## src/rtl/inst_fetch_pkg.sv

```systemverilog
// Shared types and widths for the instruction fetch controller.
//   fetch_state_t : controller state (IDLE / FETCH / HALT)
//   fetch_entry_t : one buffered instruction {data, pc}
package inst_fetch_pkg;

  localparam int unsigned ADDR_W     = 8;
  localparam int unsigned INST_W     = 32;
  localparam int unsigned INST_BYTES = 4;

  typedef enum logic [1:0] {
    IDLE  = 2'd0,
    FETCH = 2'd1,
    HALT  = 2'd2
  } fetch_state_t;

  typedef struct packed {
    logic [INST_W-1:0] data;
    logic [ADDR_W-1:0] pc;
  } fetch_entry_t;

endpackage

```

## src/rtl/fetch_buf.sv

```systemverilog
// Two-entry FIFO of fetched instructions; slot0 is always the head.
// Ports:
//   clk, rst_n       : clock, synchronous active-low reset
//   push, pop, flush : write new entry / retire head / discard all (flush wins)
//   wr_entry         : entry written on push
//   head             : oldest entry (valid when !empty)
//   count            : number of stored entries (0..2)
//   full, empty      : occupancy flags
module fetch_buf
  import inst_fetch_pkg::*;
(
  input  logic         clk,
  input  logic         rst_n,
  input  logic         push,
  input  logic         pop,
  input  logic         flush,
  input  fetch_entry_t wr_entry,
  output fetch_entry_t head,
  output logic [1:0]   count,
  output logic         full,
  output logic         empty
);

  fetch_entry_t slot0;
  fetch_entry_t slot1;

  assign head  = slot0;
  assign full  = (count == 2'd2);
  assign empty = (count == 2'd0);

  // Shift-register FIFO: a pop moves slot1 into slot0, a push fills the
  // first free slot as seen after that shift.
  always_ff @(posedge clk) begin
    if (!rst_n) begin
      slot0 <= '0;
      slot1 <= '0;
      count <= 2'd0;
    end else if (flush) begin
      count <= 2'd0;
    end else begin
      unique case ({push, pop})
        2'b10: begin
          if (count == 2'd0) slot0 <= wr_entry;
          else               slot1 <= wr_entry;
          count <= 2'(count + 2'd1);
        end
        2'b01: begin
          slot0 <= slot1;
          count <= 2'(count - 2'd1);
        end
        2'b11: begin
          if (count == 2'd1) begin
            slot0 <= wr_entry;
          end else begin
            slot0 <= slot1;
            slot1 <= wr_entry;
          end
        end
        default: ;
      endcase
    end
  end

endmodule

```

## src/rtl/inst_fetch_ctrl.sv

```systemverilog
// Instruction fetch controller: walks the PC through memory, buffers fetched
// words in a 2-entry FIFO toward decode, and handles redirects and halting.
// Ports:
//   clk, rst_n             : clock, synchronous active-low reset
//   start                  : leave IDLE and begin fetching
//   redirect, redirect_pc  : branch/jump request and target (highest priority)
//   mem_addr, mem_rdata    : instruction memory address (= PC) and read data
//   inst_valid/ready/data/pc : decode handshake and buffered instruction
//   busy, halted           : status
//   misalign_err           : sticky, set by a misaligned redirect target
//   fetch_count            : saturating count of buffered pushes
module inst_fetch_ctrl
  import inst_fetch_pkg::*;
#(
  parameter logic [ADDR_W-1:0] RESET_PC  = 8'h00,
  parameter logic [ADDR_W-1:0] LAST_ADDR = 8'h18
) (
  input  logic              clk,
  input  logic              rst_n,
  input  logic              start,
  input  logic              redirect,
  input  logic [ADDR_W-1:0] redirect_pc,
  output logic [ADDR_W-1:0] mem_addr,
  input  logic [INST_W-1:0] mem_rdata,
  output logic              inst_valid,
  input  logic              inst_ready,
  output logic [INST_W-1:0] inst_data,
  output logic [ADDR_W-1:0] inst_pc,
  output logic              busy,
  output logic              halted,
  output logic              misalign_err,
  output logic [15:0]       fetch_count
);

  fetch_state_t      state;
  logic [ADDR_W-1:0] pc;
  logic              push;
  logic              pop;
  logic [1:0]        count;
  logic [1:0]        cnt_nxt;
  logic              full;
  logic              empty;
  fetch_entry_t      head;

  fetch_buf u_buf (
    .clk      (clk),
    .rst_n    (rst_n),
    .push     (push),
    .pop      (pop),
    .flush    (redirect),
    .wr_entry ({mem_rdata, pc}),
    .head     (head),
    .count    (count),
    .full     (full),
    .empty    (empty)
  );

  assign mem_addr   = pc;
  assign inst_valid = !empty;
  assign inst_data  = head.data;
  assign inst_pc    = head.pc;

  // Handshake decode; a redirect suppresses both sides of the buffer.
  always_comb begin
    pop     = 1'b0;
    push    = 1'b0;
    cnt_nxt = count;
    pop  = !empty && inst_ready && !redirect;
    push = (state == FETCH) && (pc <= LAST_ADDR) && (!full || pop) && !redirect;
    unique case ({push, pop})
      2'b10:   cnt_nxt = 2'(count + 2'd1);
      2'b01:   cnt_nxt = 2'(count - 2'd1);
      default: cnt_nxt = count;
    endcase
  end

  // Controller FSM with registered status outputs.
  always_ff @(posedge clk) begin
    if (!rst_n) begin
      state        <= IDLE;
      pc           <= RESET_PC;
      busy         <= 1'b0;
      halted       <= 1'b0;
      misalign_err <= 1'b0;
      fetch_count  <= 16'd0;
    end else begin
      if (redirect) begin
        state  <= FETCH;
        pc     <= {redirect_pc[ADDR_W-1:2], 2'b00};
        busy   <= 1'b1;
        halted <= 1'b0;
        if (redirect_pc[1:0] != 2'b00) misalign_err <= 1'b1;
      end else begin
        unique case (state)
          IDLE: begin
            busy <= start;
            if (start) state <= FETCH;
          end
          FETCH: begin
            if (pc > LAST_ADDR) begin
              state  <= HALT;
              halted <= 1'b1;
              busy   <= (cnt_nxt != 2'd0);
            end else begin
              busy <= 1'b1;
              if (push) pc <= ADDR_W'(pc + ADDR_W'(INST_BYTES));
            end
          end
          HALT: begin
            busy <= (cnt_nxt != 2'd0);
          end
          default: state <= IDLE;
        endcase
      end
      if (push && (fetch_count != 16'hFFFF)) fetch_count <= 16'(fetch_count + 16'd1);
    end
  end

endmodule
```

## config.mk

```make
export PLATFORM = ihp-sg13g2
export DESIGN_NAME = inst_fetch_ctrl
export DESIGN_NICKNAME = d
export VERILOG_FILES = /design/src/rtl/inst_fetch_pkg.sv /design/src/rtl/fetch_buf.sv /design/src/rtl/inst_fetch_ctrl.sv
export SDC_FILE = /design/constraint.sdc
export NUM_CORES = 1
export LEC_CHECK = 0
export BUFFER_PORTS_ARGS = -buffer_cell sg13g2_buf_2
export CELL_PAD_IN_SITES_DETAIL_PLACEMENT = 1
export CELL_PAD_IN_SITES_GLOBAL_PLACEMENT = 2
export CORE_UTILIZATION = 35
export CTS_BUF_LIST = sg13g2_buf_8
export DETAILED_ROUTE_END_ITERATION = 16
export GPL_ROUTABILITY_DRIVEN = 1
export PLACE_DENSITY_LB_ADDON = 0.05
export SLEW_MARGIN = 5
export SYNTH_ARGS = -nofsm -noshare
export SYNTH_HDL_FRONTEND = slang
export SYNTH_SLANG_ARGS = --single-unit
```

## constraint.sdc

```tcl
create_clock -name clk -period 2 [get_ports clk]
set_clock_uncertainty 0.15 [all_clocks]
set_input_delay 0.1 -clock clk [delete_from_list [all_inputs] [get_ports clk]]
set_output_delay 0.1 -clock clk [all_outputs]
set_load 0.1 [all_outputs]
```

==> flow_metrics.py, run 1 <==
metrics = {
    "cts": {
        "cts_buffer_depth": 2,
        "clk_latency_ps": 240,
        "cts_buffers": 17,
        "ctsResizeCount": 0,
        "clock_sinks": 105,
        "clk_pin_slew_worst_paths_ps": 40,
        "cts.htree.levels": 4,
        "cts_tree": "built",
        "cts-root-buf": "buf_8",
    },
    "power": {
        "ir_worst_vdd_v": 0.002596,
        "leakagePower_nw": 893.1,
        "power_mw": 4.732,
        "powerDensity_nw_per_um2": 375.9,
    },
    "drt": {
        "antenna_left": 0,
        "drtIter0Drc": 147,
        "drt-wirelength-per-cell_um": 25.74,
        "vias": 4573,
        "vias_per_cell": 5.431,
        "routed_wl_um": 21670,
        "firstDrtPassIters": 4,
        "drc": 0,
    },
    "yosys": {
        "syn_inst": 548,
        "yosys_warnings": 1,
        "synth_cell_types": 34,
        "synthFlopType": "dfrbpq_1",
        "synthesis.area_um2": 9640,
        "ys_seq_area_frac": 0.5337,
        "postSynthAreaPerCell_um2": 17.59,
        "ys_ff_latch": 105,
    },
    "timing": {
        "clock.fmax_ghz": 0.5385,
        "post-route-period-util": 0.9285,
        "grt_setup_unrepaired": "false",
        "setup_viol_count_final": 0,
        "slew_viol_final": 0,
        "timing.slew.headroom": 0.8606,
        "fanout_violations": 1,
        "setup_ws_ps": 142.9,
        "tightest_slew_ps": 349.4,
        "fin_tns_setup_ps": 0,
        "post-route-min-period_ps": 1857,
        "finalHoldViolCount": 0,
    },
    "layout": {
        "diodes": 0,
        "layout_commonest_cell": "buf_2",
        "drive_gt1_frac": 0.1746,
        "nNetsFinal": 882,
        "final_cell_mix": "buf_2 (117), dfrbpq_1 (105), tiehi (105), and2_1 (69), a21oi_1 (65)",
        "final_area_um2": 12590,
        "fin_util": 0.4677,
        "synthToLayoutAreaGrowth_pct": 30.60,
    },
    "grt": {
        "grt_max_degree": 17,
        "antenna_found_initial": 0,
        "gr-total-overflow": 0,
        "grt_usage": 0.07357,
        "grt_pass1_wl_um": 34080,
        "grt_pass1_vias": 5113,
    },
    "placed_design": {
        "preCtsSetupSlack_ps": 186.5,
        "io_buffers": 108,
        "dpl_cell_area_um2": 11430,
        "place.gp.congestion": 0.5004,
        "dp_hpwl_um": 16900,
    },
    "job": {
        "drv_cap": 0,
    },
    "die": {
        "die_h_um": 201.0,
        "tap_cells": 0,
        "core-area_um2": 26920,
        "start_util": 0.3581,
        "io_pins": 113,
        "rows": 43,
        "dieArea_um2": 40380,
        "die_x_um": 201.0,
    },
    "critical_path": {
        "criticalPathCategory": "register to register",
        "start_kind": "register",
        "critPathSlowestCell": "nand3_1",
        "r2r-end": "u_buf.slot1[33]",
        "crit_path_end_kind": "register",
        "cp.required_ps": 1980,
        "max_stage_delay_ps": 320,
        "worstRegToRegCells": 6,
        "r2r_slack_ps": 140,
        "critPathMaxFanout": 8,
        "path_cells": "nor2b_2, nand3_1, nor3_2, buf_1, mux2_1, and2_1",
        "arrival_ps": 1830,
        "r2r_start": "state[0]",
    },
    "status": {
        "violations": "max-fanout violations",
        "status": "finished, violations left",
    },
    "hold_path": {
        "hold_path_depth": 5,
        "hp-class": "primary input to register",
        "min_to": "state[0]",
        "hp-start": "start",
    },
}
[state kept, by name, summed over array words and instances (netlist names)]
register	count
state	2
halted	1
fetch_count	16
busy	1
u_buf.head	38
misalign_err	1
mem_addr	6
u_buf.slot1	38
u_buf.count	2
[layout make-up]
| cell class | count | area, um^2 |
|---|---|---|
| Fill cell | 1856 | 14330 |
| Sequential cell | 105 | 5144 |
| Clock buffer | 17 | 401.0 |
| Tie cell | 109 | 791.1 |
| Clock inverter | 7 | 38.10 |
| Inverter | 13 | 70.76 |
| Timing Repair Buffer | 216 | 2299 |
| Multi-Input combinational cell | 375 | 3847 |
[kinds of logic after synthesis]
kind of cell    synth area share
xor+xnor                0.006024
other cells             0.001506
flops                     0.5337
simple gates              0.1685
buf+inv                  0.06588
mux                      0.06024
compound gates            0.1642
[cell usage after synthesis (2+ instances only)]
master / instances / area share
a21o_1: 2 / 0.0026
a221oi_1: 6 / 0.0090
xnor2_1: 4 / 0.0060
mux2_1: 32 / 0.060
nor3_2: 2 / 0.0034
nand4_1: 8 / 0.0090
nand2b_1: 5 / 0.0047
nor2_1: 19 / 0.014
or2_1: 5 / 0.0047
buf_8: 4 / 0.0098
nand3_1: 15 / 0.014
nand2_1: 24 / 0.018
nor3_1: 7 / 0.0066
a21oi_1: 65 / 0.061
a22oi_1: 33 / 0.037
or3_1: 14 / 0.018
dfrbpq_1: 105 / 0.53
inv_1: 13 / 0.0073
and2_1: 69 / 0.065
buf_1: 24 / 0.018
nor4_1: 2 / 0.0023
buf_4: 6 / 0.0090
buf_2: 18 / 0.017
o21ai_1: 56 / 0.053
[how the worst max path moves through the flow]
stage / startpoint / end
2_1_floorplan: mem_addr[2] / u_buf.slot1[29]
3_3_place_gp: state[0] / u_buf.head[26]
3_5_place_dp: state[0] / u_buf.slot1[33]
4_1_cts: state[0] / u_buf.head[26]
5_1_grt: state[0] / u_buf.slot1[31]
6_report: state[0] / u_buf.slot1[33]
[through the flow]
stage / instances / hold WS, ps
2_1_floorplan: 655 / 59.92
4_1_cts: 840 / 15.34
5_1_grt: 842 / 26.31
3_3_place_gp: 774 / 114.6
6_report: 842 / 36.09
3_5_place_dp: 774 / 118.4
[routing by layer]
layer	routed length, um	vias to the layer above	track usage
Metal1	-	2482	-
Metal3	8933	39	0.1113
Metal5	0	-	0
Metal2	12560	2052	0.1913
Metal4	179	0	0
[where the power goes]
group          switching, mW  internal [mW]  total [mW]
Combinational          0.436          0.183       0.618
Sequential            0.0299           2.93        2.96
Clock                  0.523          0.631        1.15
[worst max-delay path, delay by kind of cell (launching register included)]
| kind | cells | cell delay (ps) |
|---|---|---|
| flops | 1 | 230 |
| simple gates | 4 | 860 |
| buf+inv | 1 | 290 |
| mux | 1 | 220 |
[what timing repair did]
item                                    CTS  global route
setup buffers                             0             2
hold endpoints to repair                 74             0
hold buffers                             42             0
endpoints found under the setup margin    0             2
(Power assumes the default switching activity.)
==> inputs of run 2 (changes only) <==
- CELL_PAD_IN_SITES_DETAIL_PLACEMENT: 1 -> 0
==> flow_metrics.py, run 2 (synthesis results as in run 1) <==
metrics = {
    "status": {
        "status": "finished, violations left",
        "violations": "max-fanout violations",
    },
    "die": {
        "dieArea_um2": 40380,
        "core-area_um2": 26920,
        "rows": 43,
        "tap_cells": 0,
        "die_h_um": 201.0,
        "io_pins": 113,
        "start_util": 0.3581,
        "die_x_um": 201.0,
    },
    "cts": {
        "cts_buffers": 17,
        "cts_tree": "built",
        "cts-root-buf": "buf_8",
        "clk_pin_slew_worst_paths_ps": 30,
        "clock_sinks": 105,
        "ctsResizeCount": 0,
        "clk_latency_ps": 240,
        "cts.htree.levels": 4,
        "cts_buffer_depth": 2,
    },
    "grt": {
        "grt_pass1_wl_um": 31870,
        "gr-total-overflow": 0,
        "grt_pass1_vias": 4811,
        "antenna_found_initial": 0,
        "grt_max_degree": 17,
        "grt_usage": 0.06923,
    },
    "critical_path": {
        "crit_path_end_kind": "register",
        "start_kind": "register",
        "criticalPathCategory": "register to register",
        "critPathMaxFanout": 8,
        "arrival_ps": 1760,
        "cp.required_ps": 1970,
        "r2r_slack_ps": 220,
    },
    "power": {
        "ir_worst_vdd_v": 0.002595,
        "powerDensity_nw_per_um2": 375.4,
        "power_mw": 4.727,
        "leakagePower_nw": 950.1,
    },
    "drt": {
        "vias": 4455,
        "drc": 0,
        "drt-wirelength-per-cell_um": 24.32,
        "firstDrtPassIters": 4,
        "vias_per_cell": 5.291,
        "drtIter0Drc": 130,
        "antenna_left": 0,
        "routed_wl_um": 20480,
    },
    "timing": {
        "setup_viol_count_final": 0,
        "post-route-min-period_ps": 1783,
        "clock.fmax_ghz": 0.5609,
        "timing.slew.headroom": 0.8674,
        "fin_tns_setup_ps": 0,
        "grt_setup_unrepaired": "false",
        "tightest_slew_ps": 332.4,
        "post-route-period-util": 0.8915,
        "slew_viol_final": 0,
        "finalHoldViolCount": 0,
        "fanout_violations": 1,
    },
    "layout": {
        "fill_cells": 1671,
        "multi_input_area_um2": 3847,
        "synthToLayoutAreaGrowth_pct": 30.60,
        "fin_util": 0.4677,
        "nNetsFinal": 882,
        "ff_latch_area_um2": 5144,
        "layout.cells.non_filler": 842,
        "final_cell_mix": "buf_2 (117), dfrbpq_1 (105), tiehi (105), and2_1 (69), a21oi_1 (65)",
        "layout_commonest_cell": "buf_2",
        "drive_gt1_frac": 0.1746,
        "diodes": 0,
    },
    "hold_path": {
        "hp-class": "primary input to register",
    },
    "job": {
        "drv_cap": 0,
    },
    "placed_design": {
        "dp_cells": 774,
        "dp_hpwl_um": 15870,
        "place.gp.congestion": 0.5004,
        "io_buffers": 108,
    },
}
-- run 2: cell counts in the layout (fill, tap and decap cells not counted) --
No cell type changed its count.
-- run 2: critical path, stage by stage, from the launching register on --
cell,delay [ps]
dfrbpq_1,230
nor2b_2,180
nand3_1,270
nor3_2,270
buf_1,280
mux2_1,210
and2_1,80
-- run 2: repair_timing --
action / 4_1_cts / 5_1_grt
endpoints found under the setup margin: 0 / 2
endpoints found under the hold margin: 74 / 0
setup buffers: 0 / 2
hold buffers: 42 / 0
-- run 2: through the flow --
stage,cell area [um^2],hold slack (ps),setup slack [ps]
after floorplan,10420,59.92,286.9
after detailed placement,11430,115.6,190.7
after global placement,11430,114.6,248.0
final,12590,42.38,217.1
after global routing,12590,22.89,33.52
after CTS,12560,20.81,176.6
-- run 2: cell type report --
cell class                 count  share of cell area
clock buffer                  17             0.03185
clock inverter                 7            0.003026
inverter                      13            0.005620
multi-input combinational    375              0.3055
sequential                   105              0.4086
tie                          109             0.06283
timing repair buffer         216              0.1826
-- run 2: routing by layer --
layer | global-route usage | vias up | wire length (um)
Metal1 | - | 2466 | -
Metal2 | 0.1770 | 1981 | 11830
Metal3 | 0.1071 | 8 | 8601
Metal4 | 0 | 0 | 43
Metal5 | 0 | - | 0
-- run 2: final timing paths --
kind                  start  cells after the start               to
max                state[0]                      6  u_buf.slot1[33]
min reg2reg  u_buf.slot1[7]                      1   u_buf.slot1[7]
max reg2reg        state[0]                      6  u_buf.slot1[33]
min                   start                      5         state[0]
-- run 2: where the power goes --
| group | switching [mW] | internal (mW) |
|---|---|---|
| Combinational | 0.431 | 0.183 |
| Sequential | 0.0293 | 2.93 |
| Clock | 0.523 | 0.631 |
| Total | 0.983 | 3.74 |
==> inputs of run 3 (changes only) <==
--- a/config.mk
+++ b/config.mk
@@ -9,5 +9,6 @@
 export CELL_PAD_IN_SITES_DETAIL_PLACEMENT = 0
 export CELL_PAD_IN_SITES_GLOBAL_PLACEMENT = 2
-export CORE_UTILIZATION = 35
+export CORE_MARGIN = 18
+export CORE_UTILIZATION = 36
 export CTS_BUF_LIST = sg13g2_buf_8
 export DETAILED_ROUTE_END_ITERATION = 16
==> constraint.sdc (replaced) <==
create_clock -name clk -period 2 [get_ports clk]
set_clock_uncertainty 0.15 [all_clocks]
set_input_delay 0.3 -clock clk [delete_from_list [all_inputs] [get_ports clk]]
set_output_delay 0.3 -clock clk [all_outputs]
set_load 0.1 [all_outputs]
==> flow_metrics.py, run 3 (synthesis results as in run 1) <==
metrics = {
    "power": {
        "ir_worst_vdd_v": 0.003835,
        "leakagePower_nw": 961.9,
        "powerDensity_nw_per_um2": 396.2,
    },
    "drt": {
        "drtIter0Drc": 194,
        "drt-wirelength-per-cell_um": 24.87,
        "firstDrtPassIters": 4,
        "routed_wl_um": 19800,
        "antenna_left": 0,
        "drc": 0,
        "vias_per_cell": 5.430,
        "vias": 4322,
    },
    "grt": {
        "antenna_found_initial": 0,
        "grt_max_degree": 17,
        "grt_pass1_wl_um": 31280,
        "gr-total-overflow": 0,
        "grt_pass1_vias": 4683,
        "grt_usage": 0.06917,
    },
    "critical_path": {
        "arrival_ps": 1760,
        "start_kind": "register",
        "criticalPathCategory": "register to register",
        "cp.required_ps": 1950,
        "crit_path_end_kind": "register",
        "critPathMaxFanout": 8,
    },
    "layout": {
        "diodes": 0,
        "nNetsFinal": 836,
        "layout_commonest_cell": "buf_2",
        "final_cell_mix": "buf_2 (116), dfrbpq_1 (105), tiehi (105), and2_1 (69), a21oi_1 (65)",
        "drive_gt1_frac": 0.1734,
        "synthToLayoutAreaGrowth_pct": 21.91,
    },
    "die": {
        "tap_cells": 0,
        "rows": 43,
        "start_util": 0.3634,
        "die_x_um": 199.6,
        "io_pins": 113,
        "dieArea_um2": 39860,
        "die_h_um": 199.6,
        "core-area_um2": 26530,
    },
    "cts": {
        "clk_latency_ps": 240,
        "postCtsSetupRepairBufs": 0,
        "cts_tree": "built",
        "cts_buffers": 17,
        "cts-hold-fix-buffers": 0,
        "clk_pin_slew_worst_paths_ps": 30,
        "clock_sinks": 105,
        "cts.htree.levels": 4,
        "ctsResizeCount": 0,
        "cts_buffer_depth": 2,
        "cts-root-buf": "buf_8",
    },
    "hold_path": {
        "hp-class": "primary input to register",
    },
    "timing": {
        "grt_setup_unrepaired": "false",
        "tightest_slew_ps": 379.6,
        "post-route-min-period_ps": 1807,
        "clock.fmax_ghz": 0.5533,
        "timing.slew.headroom": 0.8486,
        "setup_ws_ps": 192.8,
        "fin_tns_setup_ps": 0,
        "fin_hold_ws_ps": 86.75,
        "slew_viol_final": 0,
        "setup_viol_count_final": 0,
        "fanout_violations": 1,
        "post-route-period-util": 0.9036,
        "finalHoldViolCount": 0,
    },
    "placed_design": {
        "preCtsSetupSlack_ps": 211.3,
        "place.gp.congestion": 0.5007,
        "io_buffers": 108,
        "dp_hpwl_um": 15660,
    },
    "status": {
        "violations": "max-fanout violations",
        "status": "finished, violations left",
    },
    "job": {
        "drv_cap": 0,
    },
}
==> run 3: layout make-up <==
class                      instances  area (um^2)
timing repair buffer             170         1461
clock inverter                     7        38.10
tie                              109        791.1
sequential                       105         5144
inverter                          13        70.76
multi-input combinational        375         3847
fill                            1679        14770
clock buffer                      17        401.0
==> run 3: final timing paths <==
path,start,endpoint,slack [ps],cells past startpoint
worst max-delay path,state[0],fetch_count[11],190,7
worst min-delay path,redirect_pc[7],mem_addr[7],90,3
worst max register to register,state[0],fetch_count[11],190,7
worst min register to register,u_buf.slot1[5],u_buf.slot1[5],120,1
==> run 3: power breakdown <==
group,total (mW),internal (mW),switching [mW]
Combinational,0.542,0.124,0.418
Clock,1.15,0.631,0.523
Sequential,2.96,2.93,0.0300
Total,4.66,3.68,0.971
==> run 3: stage by stage <==
step	util	instance area [um^2]	std cells	total power, mW
detailed placement	0.4265	11310	772	3.534
CTS	0.4430	11750	796	4.706
global placement	0.4265	11310	772	3.530
finish	0.4430	11750	796	4.656
floorplan	-	10420	655	3.393
global route	0.4430	11750	796	4.827
==> run 3: worst max-delay path, stage by stage, from the launching register on <==
cell and delay [ps]:
dfrbpq_1 220, nor2b_2 170, nand3_1 300, buf_1 180
or4_1 250, buf_1 160, or3_1 160, a21oi_1 80
==> run 3: routing by layer <==
layer,vias to the layer above,GRT usage,wire [um]
Metal5,-,0,0
Metal2,1919,0.1776,11130
Metal3,19,0.1057,8540
Metal1,2384,-,-
Metal4,0,0.001227,130
